===== src/rtl/alarm_pkg.sv =====
// Shared alarm-path types and time-of-day limits, common to the alarm setting
// register, the timekeeping counter and the alarm controller.
package alarm_pkg;

   typedef enum logic [1:0] {
      IDLE    = 2'd0,
      RINGING = 2'd1,
      SNOOZE  = 2'd2
   } alarm_state_e;

   localparam int HOUR_MAX = 23;
   localparam int MIN_MAX  = 59;

   // True when the live time equals the stored alarm time.
   function automatic logic time_match(input logic [4:0] th, input logic [5:0] tm,
                                       input logic [4:0] ah, input logic [5:0] am);
      return (th == ah) && (tm == am);
   endfunction

endpackage


===== src/rtl/sec_countdown.sv =====
// Loadable seconds down-counter: holds at 1 rather than wrapping, and flags
// when it sits at 1 so the owner knows the next tick is the last one.
module sec_countdown #(
   parameter int W = 6
) (
   input  logic         sys_clk,
   input  logic         rst_n,
   input  logic         load,
   input  logic [W-1:0] load_val,
   input  logic         tick,
   output logic         at_one
);

   logic [W-1:0] count_q;

   always_ff @(posedge sys_clk or negedge rst_n) begin
      if (!rst_n) begin
         count_q <= '0;
      end else if (load) begin
         count_q <= load_val;
      end else if (tick && (count_q > W'(1))) begin
         count_q <= count_q - W'(1);
      end
   end

   assign at_one = (count_q == W'(1));

endmodule


===== src/rtl/alarm_ctrl.sv =====
// Alarm controller: fires on the rising edge of time==alarm and sequences
// ring / snooze / stop, driving the buzzer beep and status outputs.
module alarm_ctrl
   import alarm_pkg::*;
#(
   parameter int RING_TIMEOUT_S = 60,
   parameter int SNOOZE_S       = 300,
   parameter int MAX_SNOOZE     = 3
) (
   input  logic       sys_clk,
   input  logic       rst_n,
   input  logic       sec_tick,
   input  logic       alarm_enable,
   input  logic [4:0] time_hours,
   input  logic [5:0] time_minutes,
   input  logic [4:0] alarm_hours,
   input  logic [5:0] alarm_minutes,
   input  logic       snooze_btn,
   input  logic       stop_btn,
   output logic       alarm_ringing,
   output logic       buzzer,
   output logic       snooze_active,
   output logic [1:0] snoozes_left
);

   localparam int RW = $clog2(RING_TIMEOUT_S + 1);
   localparam int SW = $clog2(SNOOZE_S + 1);

   alarm_state_e state_q, state_d;
   logic         buzzer_q, buzzer_d;
   logic [1:0]   snz_left_q, snz_left_d;
   logic         ringing_q, snoozing_q;
   logic         match_prev_q;
   logic         match, trigger;
   logic         ring_load, ring_dec, ring_at_one;
   logic         snz_load, snz_dec, snz_at_one;

   assign match   = time_match(time_hours, time_minutes, alarm_hours, alarm_minutes);
   assign trigger = alarm_enable && match && !match_prev_q && (state_q == IDLE);

   sec_countdown #(.W(RW)) u_ring_cnt (
      .sys_clk  (sys_clk),
      .rst_n    (rst_n),
      .load     (ring_load),
      .load_val (RW'(RING_TIMEOUT_S)),
      .tick     (ring_dec),
      .at_one   (ring_at_one)
   );

   sec_countdown #(.W(SW)) u_snooze_cnt (
      .sys_clk  (sys_clk),
      .rst_n    (rst_n),
      .load     (snz_load),
      .load_val (SW'(SNOOZE_S)),
      .tick     (snz_dec),
      .at_one   (snz_at_one)
   );

   // Priority: enable low, then stop, then snooze, then the second tick.
   always_comb begin
      state_d    = state_q;
      buzzer_d   = buzzer_q;
      snz_left_d = snz_left_q;
      ring_load  = 1'b0;
      ring_dec   = 1'b0;
      snz_load   = 1'b0;
      snz_dec    = 1'b0;
      if (!alarm_enable) begin
         state_d    = IDLE;
         buzzer_d   = 1'b0;
         snz_left_d = 2'd0;
      end else begin
         case (state_q)
            IDLE: begin
               if (trigger) begin
                  state_d    = RINGING;
                  ring_load  = 1'b1;
                  snz_left_d = 2'(MAX_SNOOZE);
                  buzzer_d   = 1'b1;
               end
            end
            RINGING: begin
               if (stop_btn) begin
                  state_d    = IDLE;
                  buzzer_d   = 1'b0;
                  snz_left_d = 2'd0;
               end else if (snooze_btn && (snz_left_q != 2'd0)) begin
                  state_d    = SNOOZE;
                  snz_load   = 1'b1;
                  snz_left_d = snz_left_q - 2'd1;
                  buzzer_d   = 1'b0;
               end else if (sec_tick) begin
                  if (ring_at_one) begin
                     state_d    = IDLE;
                     buzzer_d   = 1'b0;
                     snz_left_d = 2'd0;
                  end else begin
                     ring_dec = 1'b1;
                     buzzer_d = ~buzzer_q;
                  end
               end
            end
            SNOOZE: begin
               if (stop_btn) begin
                  state_d    = IDLE;
                  buzzer_d   = 1'b0;
                  snz_left_d = 2'd0;
               end else if (sec_tick) begin
                  if (snz_at_one) begin
                     state_d   = RINGING;
                     ring_load = 1'b1;
                     buzzer_d  = 1'b1;
                  end else begin
                     snz_dec = 1'b1;
                  end
               end
            end
            default: begin
               state_d    = IDLE;
               buzzer_d   = 1'b0;
               snz_left_d = 2'd0;
            end
         endcase
      end
   end

   // match_prev resets high so the 00:00==00:00 coincidence after reset is not an edge.
   always_ff @(posedge sys_clk or negedge rst_n) begin
      if (!rst_n) begin
         state_q      <= IDLE;
         buzzer_q     <= 1'b0;
         snz_left_q   <= 2'd0;
         ringing_q    <= 1'b0;
         snoozing_q   <= 1'b0;
         match_prev_q <= 1'b1;
      end else begin
         state_q      <= state_d;
         buzzer_q     <= buzzer_d;
         snz_left_q   <= snz_left_d;
         ringing_q    <= (state_d == RINGING);
         snoozing_q   <= (state_d == SNOOZE);
         match_prev_q <= match;
      end
   end

   assign alarm_ringing = ringing_q;
   assign buzzer        = buzzer_q;
   assign snooze_active = snoozing_q;
   assign snoozes_left  = snz_left_q;

endmodule


===== config.mk =====
export PLATFORM = ihp-sg13g2
export DESIGN_NAME = alarm_ctrl
export DESIGN_NICKNAME = d
export VERILOG_FILES = /design/src/rtl/alarm_pkg.sv /design/src/rtl/sec_countdown.sv /design/src/rtl/alarm_ctrl.sv
export SDC_FILE = /design/constraint.sdc
export NUM_CORES = 1
export LEC_CHECK = 0
export ABC_CLOCK_PERIOD_IN_PS = 1450
export BUFFER_PORTS_ARGS = -buffer_cell sg13g2_buf_4
export CAP_MARGIN = 5
export CORE_UTILIZATION = 40
export DETAILED_ROUTE_END_ITERATION = 6
export PLACE_DENSITY_LB_ADDON = 0.2
export REMOVE_ABC_BUFFERS = 1
export SYNTH_ARGS = -nofsm -noshare
export SYNTH_HDL_FRONTEND = slang
export SYNTH_SLANG_ARGS = --single-unit

===== constraint.sdc =====
create_clock -name sys_clk -period 1.45 [get_ports sys_clk]
set_input_delay 0.0725 -clock sys_clk [delete_from_list [all_inputs] [get_ports sys_clk]]
set_output_delay 0.0725 -clock sys_clk [all_outputs]
set_load 0.01 [all_outputs]

* Word-level counts from Yosys, hierarchy flattened
Cells that the tools add are included.
** Word-level totals
- Output and inout port bits :: 5
- Register bits :: 23
** Operators by class
- Bitwise operators :: 1
- Order comparisons :: 2
- Reduce and logical (&&, ||, !) cells :: 14
- $add $sub $neg :: 3
- Eq/ne operators :: 14
- Muxes and demuxes :: 53
** Operators by type and width (number)
- $mux W2 :: 16
- $mux W1 :: 29
- $mux W9 :: 2
- $mux W6 :: 2
- $pmux W2 S3 :: 2
- $ne A5 B5 Y1 const B :: 2
- $eq A9 B1 Y1 const B :: 1
- $gt A9 B1 Y1 const B :: 1
- $sub A9 B1 Y9 const B :: 1
- $ne A4 B4 Y1 const B :: 2
- $reduce_and A4 Y1 :: 2
- $logic_and A1 B1 Y1 :: 7
- $eq A6 B1 Y1 const B :: 1
- $eq A6 B6 Y1 :: 1
- $gt A6 B1 Y1 const B :: 1
- $ne A3 B3 Y1 const B :: 2
- $reduce_bool A2 Y1 :: 3
- $sub A6 B1 Y6 const B :: 1
- $eq A5 B5 Y1 :: 1
- $eq A2 B1 Y1 const B :: 2
- $eq A2 B2 Y1 const B :: 2
- $pmux W1 S3 :: 1
- $logic_not A2 Y1 :: 1
- $pmux W1 S2 :: 1
- other kinds (3) :: 3

* Logic depth before layout (Yosys ltp)
Gate-level depths: netlist of the first run.
- Depth in word-level cells :: 10
- Mapped depth :: 6
- Gate-level depth less buffers :: 5

* Cells and area by module
Synthesis of the first run repeated with hierarchy kept, for this count alone.
** Second synthesis, totals
- Cells, all modules :: 156
- Area, all modules :: 2463.7 sq um
** By module, submodules not included
- sec_countdown (u_snooze_cnt) :: sequential area each 440.9 sq um, area an instance 961.6 sq um, instances 1, cells an instance 58
- alarm_ctrl :: sequential area each 293.9 sq um, area an instance 892.6 sq um, instances 1, cells an instance 62
- sec_countdown (u_ring_cnt) :: sequential area each 293.9 sq um, area an instance 609.5 sq um, instances 1, cells an instance 36

* Worst setup path after synthesis of the first run
OpenSTA, ideal clock, no wires.
- Path type :: flip-flop to flip-flop
- From :: register, netlist name snooze_active
- To :: register u_snooze_cnt.count_q[8]
- Required time :: 1.331 ns
- Stages on the path, launching flop included :: 6
- Library setup time :: 0.119 ns
- Arrival :: 1.009 ns
- Slack :: 0.321 ns
- Cells stage by stage :: dfrbpq_1 nor2b_2 and3_2 nand4_1 or4_1 a21o_1
** RTL lines
- end signal, assigned :: RTL line sec_countdown.sv:20 : count_q <= load_val;
- end signal, assigned :: RTL line sec_countdown.sv:22 : count_q <= count_q - W'(1);
- end, declared :: RTL line sec_countdown.sv:14 : logic [W-1:0] count_q;

* Worst setup path after layout of the first run
- From :: register snz_left_q[0], in the netlist snoozes_left[0]
- To :: register u_ring_cnt.count_q[4]
** On the way
- Cells in the longest elaborated chain, start to end :: 8
** Ends and longest elaborated chain
- start, declared :: RTL line alarm_ctrl.sv:31 : logic [1:0] snz_left_q, snz_left_d;
- start signal, assigned :: RTL line alarm_ctrl.sv:139 : snz_left_q <= snz_left_d;
- $reduce_bool A2 Y1 :: RTL line alarm_ctrl.sv:87 : end else if (snooze_btn && (snz_left_q != 2'd0)) begin
- $logic_and A1 B1 Y1 :: RTL line alarm_ctrl.sv:87
- $mux W1 :: RTL line alarm_ctrl.sv:87
- $mux W1 :: RTL line alarm_ctrl.sv:83 : if (stop_btn) begin
- $mux W1 :: RTL line alarm_ctrl.sv:73 : case (state_q)
- $mux W1 :: RTL line alarm_ctrl.sv:68 : if (!alarm_enable) begin
- $logic_and A1 B1 Y1 :: RTL line sec_countdown.sv:21 : end else if (tick && (count_q > W'(1))) begin
- $reduce_bool A2 Y1 (no source line)
- end signal, assigned :: RTL line sec_countdown.sv:20
- end signal, assigned :: RTL line sec_countdown.sv:22
- end, declared :: RTL line sec_countdown.sv:14
No other way between the ends.
A chain may end at the register's enable or synchronous reset.

==> metrics, run 1 <==
Synth area leaders dfrbpq_1 43%, xor2_1 7.9%, o21ai_1 4.2%; crit path launch snoozes_left[0]$_DFFE_PN0P_; CTS tree done; startpoint types register; Die Wd 112 µm; Power Density 384 nW/µm²; clock insertion delay at the later pin of the skew report approximately 0.19 ns; Remaining DRCs 0; worst-margin pin slew 0.379 ns; largest area contributor in the netlist dfrbpq_1; die area 12,600 µm²; XOR/XNOR share of the synthesized area 0.0916; initial antenna violation count 0; Total Routing Usage GR 0.0545; outcome finished, final reports clean; routability cong. 0.531; Layout area overhead 24.2%; Post-Syn Area 2380 µm²; MaxCap Viol Count 0; Fill cells 342; clk root buf buf_4; initial drt markers approximately 70; crit path buf inv count 0; Final #Nets 217; Final setup viols 0; worst relative slew slack 0.849; Final min period 1.27 ns; FMAX just under 800 MHz; CORE AREA around 5800 µm²; Worst-path clk slew 0.04 ns; largest family of logic cells by synthesized area simple AND/OR/NAND/NOR gates; Worst EP required 1.52 ns; vias 1,155; leakage power just under 0.2 µW; detailed-placement wirelength estimate around 3600 µm; hold slack 0.0918 ns; Reg2Reg Setup Slack 0.18 ns; Buffers on Ports 32; die height 112 µm; vias per cell 6.08; first-pass GRT wire length 7490 µm; Clock H-tree levels 2; post-synthesis sequential area ratio 0.433; hold_buf cts 0; Setup CP Type reg -> reg; Synth Register Bits 21; Crit path arrival time 1.35 ns; critical path's largest stage delay 0.29 ns; CP delay by family, top simple AND/OR/NAND/NOR gates; setup bufs post-CTS 0; simple-gate portion of the synthesized area 0.322; post_cts resized 0; Max Root-Sink Buffers 2; ratio of cells with drive above 1 in the final layout 0.242; routed len/inst between 20 and 25 µm; Synth Warn # 1; RR Endpoint u_ring_cnt.count_q[4]$_DFFE_PN0P_; Final ANT Viol Nets 0; ANT cells 0; I/O pin count 33; FF-to-FF path depth 5; clock skew 0.00528 ns; n_taps 0; DRT Wirelength 4530 µm; clock sink count 21; compound-gate portion of the synthesized area 0.103; largest net degree at the start of global routing 9; main flop type after synthesis dfrbpq_1; vias in the first global route ~1,200; Initial Util 0.409; CTS buffer count 5; gr ovfl total 0; Synth Instances 146; Hold WC Path Type in -> async; slowest cell on the critical path nand3_1; Yosys top cell area share 0.433; mux cell area share after synthesis 0.0305; max-fanout violation count 0; Tcrit/Tclk final 0.878; post-route setup TNS 0 ns; Max IR drop VDD 2.76 mV; post-synth cell types 28; Cell Rows 20; endpoint class of the critical path register; cell breakdown of the critical path o21ai_1 -> nand3_1 -> or4_1 -> mux2_1 -> nand2_1; Avg Cell Area, Syn about 16 µm²; Final Hold Fails 0; CP max FO 6; RSZ-0062 raised after global routing no; Final Max Slew Viols 0; Pre-antenna DRT Iters 4; worst reg2reg startpoint snoozes_left[0]$_DFFE_PN0P_
how the worst max path moves through the flow:
stage / end / slack [ns] / depth (start not counted)
2_1_floorplan: u_ring_cnt.count_q[4]$_DFFE_PN0P_ / 0.26 / 5
3_3_place_gp: u_ring_cnt.count_q[4]$_DFFE_PN0P_ / 0.23 / 5
3_5_place_dp: u_ring_cnt.count_q[4]$_DFFE_PN0P_ / 0.21 / 5
4_1_cts: u_ring_cnt.count_q[4]$_DFFE_PN0P_ / 0.19 / 5
6_report: u_ring_cnt.count_q[4]$_DFFE_PN0P_ / 0.18 / 5
5_1_grt: snoozes_left[0]$_DFFE_PN0P_ / 0.08 / 6
metal layers:
metal   track usage  vias to the layer above  wire, µm
Metal1            -                      630         -
Metal2        0.141                      517      2530
Metal3       0.0838                        8      1960
Metal4            0                        0        31
Metal5            0                        -         0
cells in the mapped netlist (4+ instances only):
cell      number
dfrbpq_1      21
xor2_1        13
nand2_1       12
o21ai_1       11
nand3_1       10
nor4_1         8
a21oi_1        7
nor3_1         7
inv_1          6
nor2_1         6
and2_1         5
nand2b_1       5
mux2_1         4
nand4_1        4
nor4_2         4
cells in the final DEF (no fill, tap or decap), types with 3 or more instances in the layout:
cell type / synthesis / layout
nand2_1: 12 / 12
nand4_1: 4 / 4
a21oi_1: 7 / 7
inv_1: 6 / 9
buf_1: 0 / 5
a21o_1: 3 / 3
nor2b_1: 3 / 3
buf_4: 1 / 37
nor4_1: 8 / 8
o21ai_1: 11 / 11
xor2_1: 13 / 13
nor2_1: 6 / 6
dfrbpq_1: 21 / 21
nand2b_1: 5 / 5
and2_1: 5 / 5
nor4_2: 4 / 4
or4_1: 3 / 3
nor3_1: 7 / 7
nand3_1: 10 / 10
mux2_1: 4 / 4
flip-flops by register name, summed over array words and instances (netlist names):
signal                cells
buzzer                    1
match_prev_q              1
snooze_active             1
snoozes_left              2
state_q                   1
u_ring_cnt.count_q        6
u_snooze_cnt.count_q      9
worst register-to-register path, delay by kind of cell, from the launching register on:
| kind | cells | stage delay, ns |
|---|---|---|
| compound gates | 1 | 0.20 |
| simple gates | 3 | 0.61 |
| mux | 1 | 0.14 |
| flops | 1 | 0.21 |
through the flow:
step / total power [µW] / setup slack [ns] / cells / utilization / instance area (µm²)
final: 1130 / 0.177 / 190 / 0.508 / 2950
after global routing: 1180 / 0.0816 / 190 / 0.508 / 2950
after CTS: 1140 / 0.191 / 190 / 0.508 / 2950
after detailed placement: 879 / 0.214 / 182 / 0.493 / 2860
after global placement: 876 / 0.227 / 182 / 0.493 / 2860
after floorplan: 817 / 0.255 / 145 / - / 2360
final cells by class:
| cell class | instances | area, µm² | share of cell area |
|---|---|---|---|
| Clock buffer | 5 | 72.6 | 0.0246 |
| Clock inverter | 3 | 16.3 | 0.00553 |
| Inverter | 6 | 32.7 | 0.0111 |
| Sequential cell | 21 | 1030 | 0.348 |
| Multi-Input combinational cell | 118 | 1300 | 0.441 |
| Timing Repair Buffer | 37 | 501 | 0.170 |
logic make-up after synthesis:
| logic type | Yosys count |
|---|---|
| AOI/OAI and AO/OA | 24 |
| xor gates and xnor gates | 15 |
| buffers and inverters | 7 |
| DFF | 21 |
| muxes | 4 |
| and+or+nand+nor | 75 |
report_power, final:
part	internal, µW	switching (µW)
Clock	133	132
Sequential	776	3.70
Combinational	54.9	34.1
Note: power is estimated with default switching activity, not from simulation.
==> run 2, diff against run 1 <==
Settings changed: BUFFER_PORTS_ARGS -buffer_cell sg13g2_buf_4 to -buffer_cell sg13g2_buf_1.
==> metrics, run 2 (same netlist as run 1, synthesis figures left out) <==
Worst Setup EP u_ring_cnt.count_q[4]$_DFFE_PN0P_; Final setup viols 0 (unchanged); vias 1,197 (+3.6%); CP max FO 6 (unchanged); Fill cells 337 (-1.5%); post_cts resized 0 (unchanged); Layout area overhead 14.7%; hold_buf cts 0 (unchanged); Total Routing Usage GR 0.0531 (-0.00141); Final #Nets 218 (+0.46%); initial antenna violation count 0 (unchanged); commonest non-fill, non-tap cells in the layout 38 x buf_1, 21 x dfrbpq_1, 13 x xor2_1; Final Max Slew Viols 0 (unchanged); clock insertion delay at the later pin of the skew report 0.19 ns (about the same); endpoint class of the critical path register; CORE AREA 5810 µm² (unchanged); CTS tree done; RSZ-0062 raised after global routing no; vias per cell 6.27 (+3.1%); clk root buf buf_4; Worst-path clk slew 0.04 ns (about the same); Hold WC Path Type in -> reg; Worst EP required 1.52 ns (about the same); worst relative slew slack 0.846 (-0.00281); crit path launch snoozes_left[0]$_DFFE_PN0P_; FF/Latch Area 1030 µm² (unchanged); Reg2Reg Setup Slack 0.17 ns (about the same); Crit path arrival time 1.35 ns (about the same); Clock H-tree levels 2 (unchanged); max reg flops 9 (unchanged); outcome finished, final reports clean; Die Wd 112 µm (unchanged); detailed-placement wirelength estimate 3640 µm (+1.3%); routability cong. 0.535 (+0.66%); Setup CP Type reg -> reg; gr ovfl total 0 (unchanged); die area 12,600 µm² (unchanged); DRT Wirelength 4500 µm (-0.53%); MaxCap Viol Count 0 (unchanged); FMAX 784 MHz (-0.22%); worst-margin pin slew 0.386 ns (+0.00704 ns); area of the multi-input gates 1300 µm² (unchanged); RR Endpoint u_ring_cnt.count_q[4]$_DFFE_PN0P_; post-route setup TNS 0 ns (unchanged); Initial Util 0.409 (unchanged); FF-to-FF path depth 5 (unchanged); Final min period 1.28 ns (+0.00286 ns); clock sink count 21 (unchanged); Pre-antenna DRT Iters 4 (unchanged); startpoint types register; die height 112 µm (unchanged); leakage power 0.205 µW (+6.2%); Final ANT Viol Nets 0 (unchanged); Buffers on Ports 32 (unchanged); ratio of cells with drive above 1 in the final layout 0.0733 (-0.169); Max IR drop VDD 2.12 mV (-23%); commonest non-fill, non-tap cell in the layout buf_1; final core occ 0.470 (-0.0387); Power Density 406 nW/µm² (+5.7%); Final Hold Fails 0 (unchanged); initial drt markers 69 (+1.5%); setup bufs post-CTS 0 (unchanged); Max Root-Sink Buffers 2 (unchanged); worst reg2reg startpoint snoozes_left[0]$_DFFE_PN0P_; routed len/inst 23.6 µm (-1.1%); first-pass GRT wire length 7500 µm (+0.19%); largest net degree at the start of global routing 9 (unchanged); Tcrit/Tclk final 0.880 (+0.00197); max-fanout violation count 0 (unchanged); clock skew 0.00257 ns (-0.00271 ns); Cell Rows 20 (unchanged); Remaining DRCs 0 (unchanged); ANT cells 0 (unchanged); I/O pin count 33 (unchanged); Largest Register u_snooze_cnt.count_q; vias in the first global route 1,243 (+0.73%); n_taps 0 (unchanged); CTS buffer count 5 (unchanged)
==> run 2: cell count changes in the layout (fill, tap and decap cells not counted), sizes merged <==
cell / before / now
buf: 42 / 43
==> run 2: worst max-delay path, cell delays in order, from the launching register on <==
cell and delay [ns]:
dfrbpq_1 0.20, o21ai_1 0.20, nand3_1 0.28, or4_1 0.28, mux2_1 0.15, nand2_1 0.05
==> run 2: worst min path at each step <==
stage                                          endpoint  slack (ns)  cells after the start                                start
floorplan                            buzzer$_DFFE_PN0P_        0.17                      0                                rst_n
global placement    u_snooze_cnt.count_q[4]$_DFFE_PN0P_        0.32                      2  u_snooze_cnt.count_q[4]$_DFFE_PN0P_
detailed placement    u_ring_cnt.count_q[5]$_DFFE_PN0P_        0.32                      2    u_ring_cnt.count_q[5]$_DFFE_PN0P_
CTS                              match_prev_q$_DFF_PN1_        0.17                      4                     alarm_minutes[2]
global route                snoozes_left[1]$_DFFE_PN0P_        0.21                      4                           snooze_btn
finish                           match_prev_q$_DFF_PN1_        0.17                      4                     alarm_minutes[2]
==> run 2: metal layers <==
layer	up-vias	part of all wire	wire, µm	track usage
Metal1	639	-	-	-
Metal2	537	0.56	2520	0.141
Metal3	21	0.42	1890	0.0789
Metal4	0	0.021	95	0
Metal5	-	0	0	0
==> run 2: report_power, final <==
group | total, µW | internal [µW] | switching (µW)
Clock | 264 | 133 | 131
Combinational | 64.9 | 30.2 | 34.7
Sequential | 778 | 775 | 2.96
Total | 1110 | 939 | 168
==> run 2: area by class of cell <==
type / instances / area share
multi-input combinational: 118 / 0.477
sequential: 21 / 0.377
timing repair buffer: 38 / 0.101
clock buffer: 5 / 0.0266
inverter: 6 / 0.0120
clock inverter: 3 / 0.00599
==> run 2: through the flow <==
stage	area (µm²)	instances	worst slack, ns	power, µW	hold WS (ns)
CTS	2730	191	0.184	1120	0.167
global route	2730	191	0.0744	1150	0.205
global placement	2640	183	0.231	851	0.321
finish	2730	191	0.174	1110	0.170
detailed placement	2640	183	0.173	853	0.325
floorplan	2360	145	0.255	817	0.170
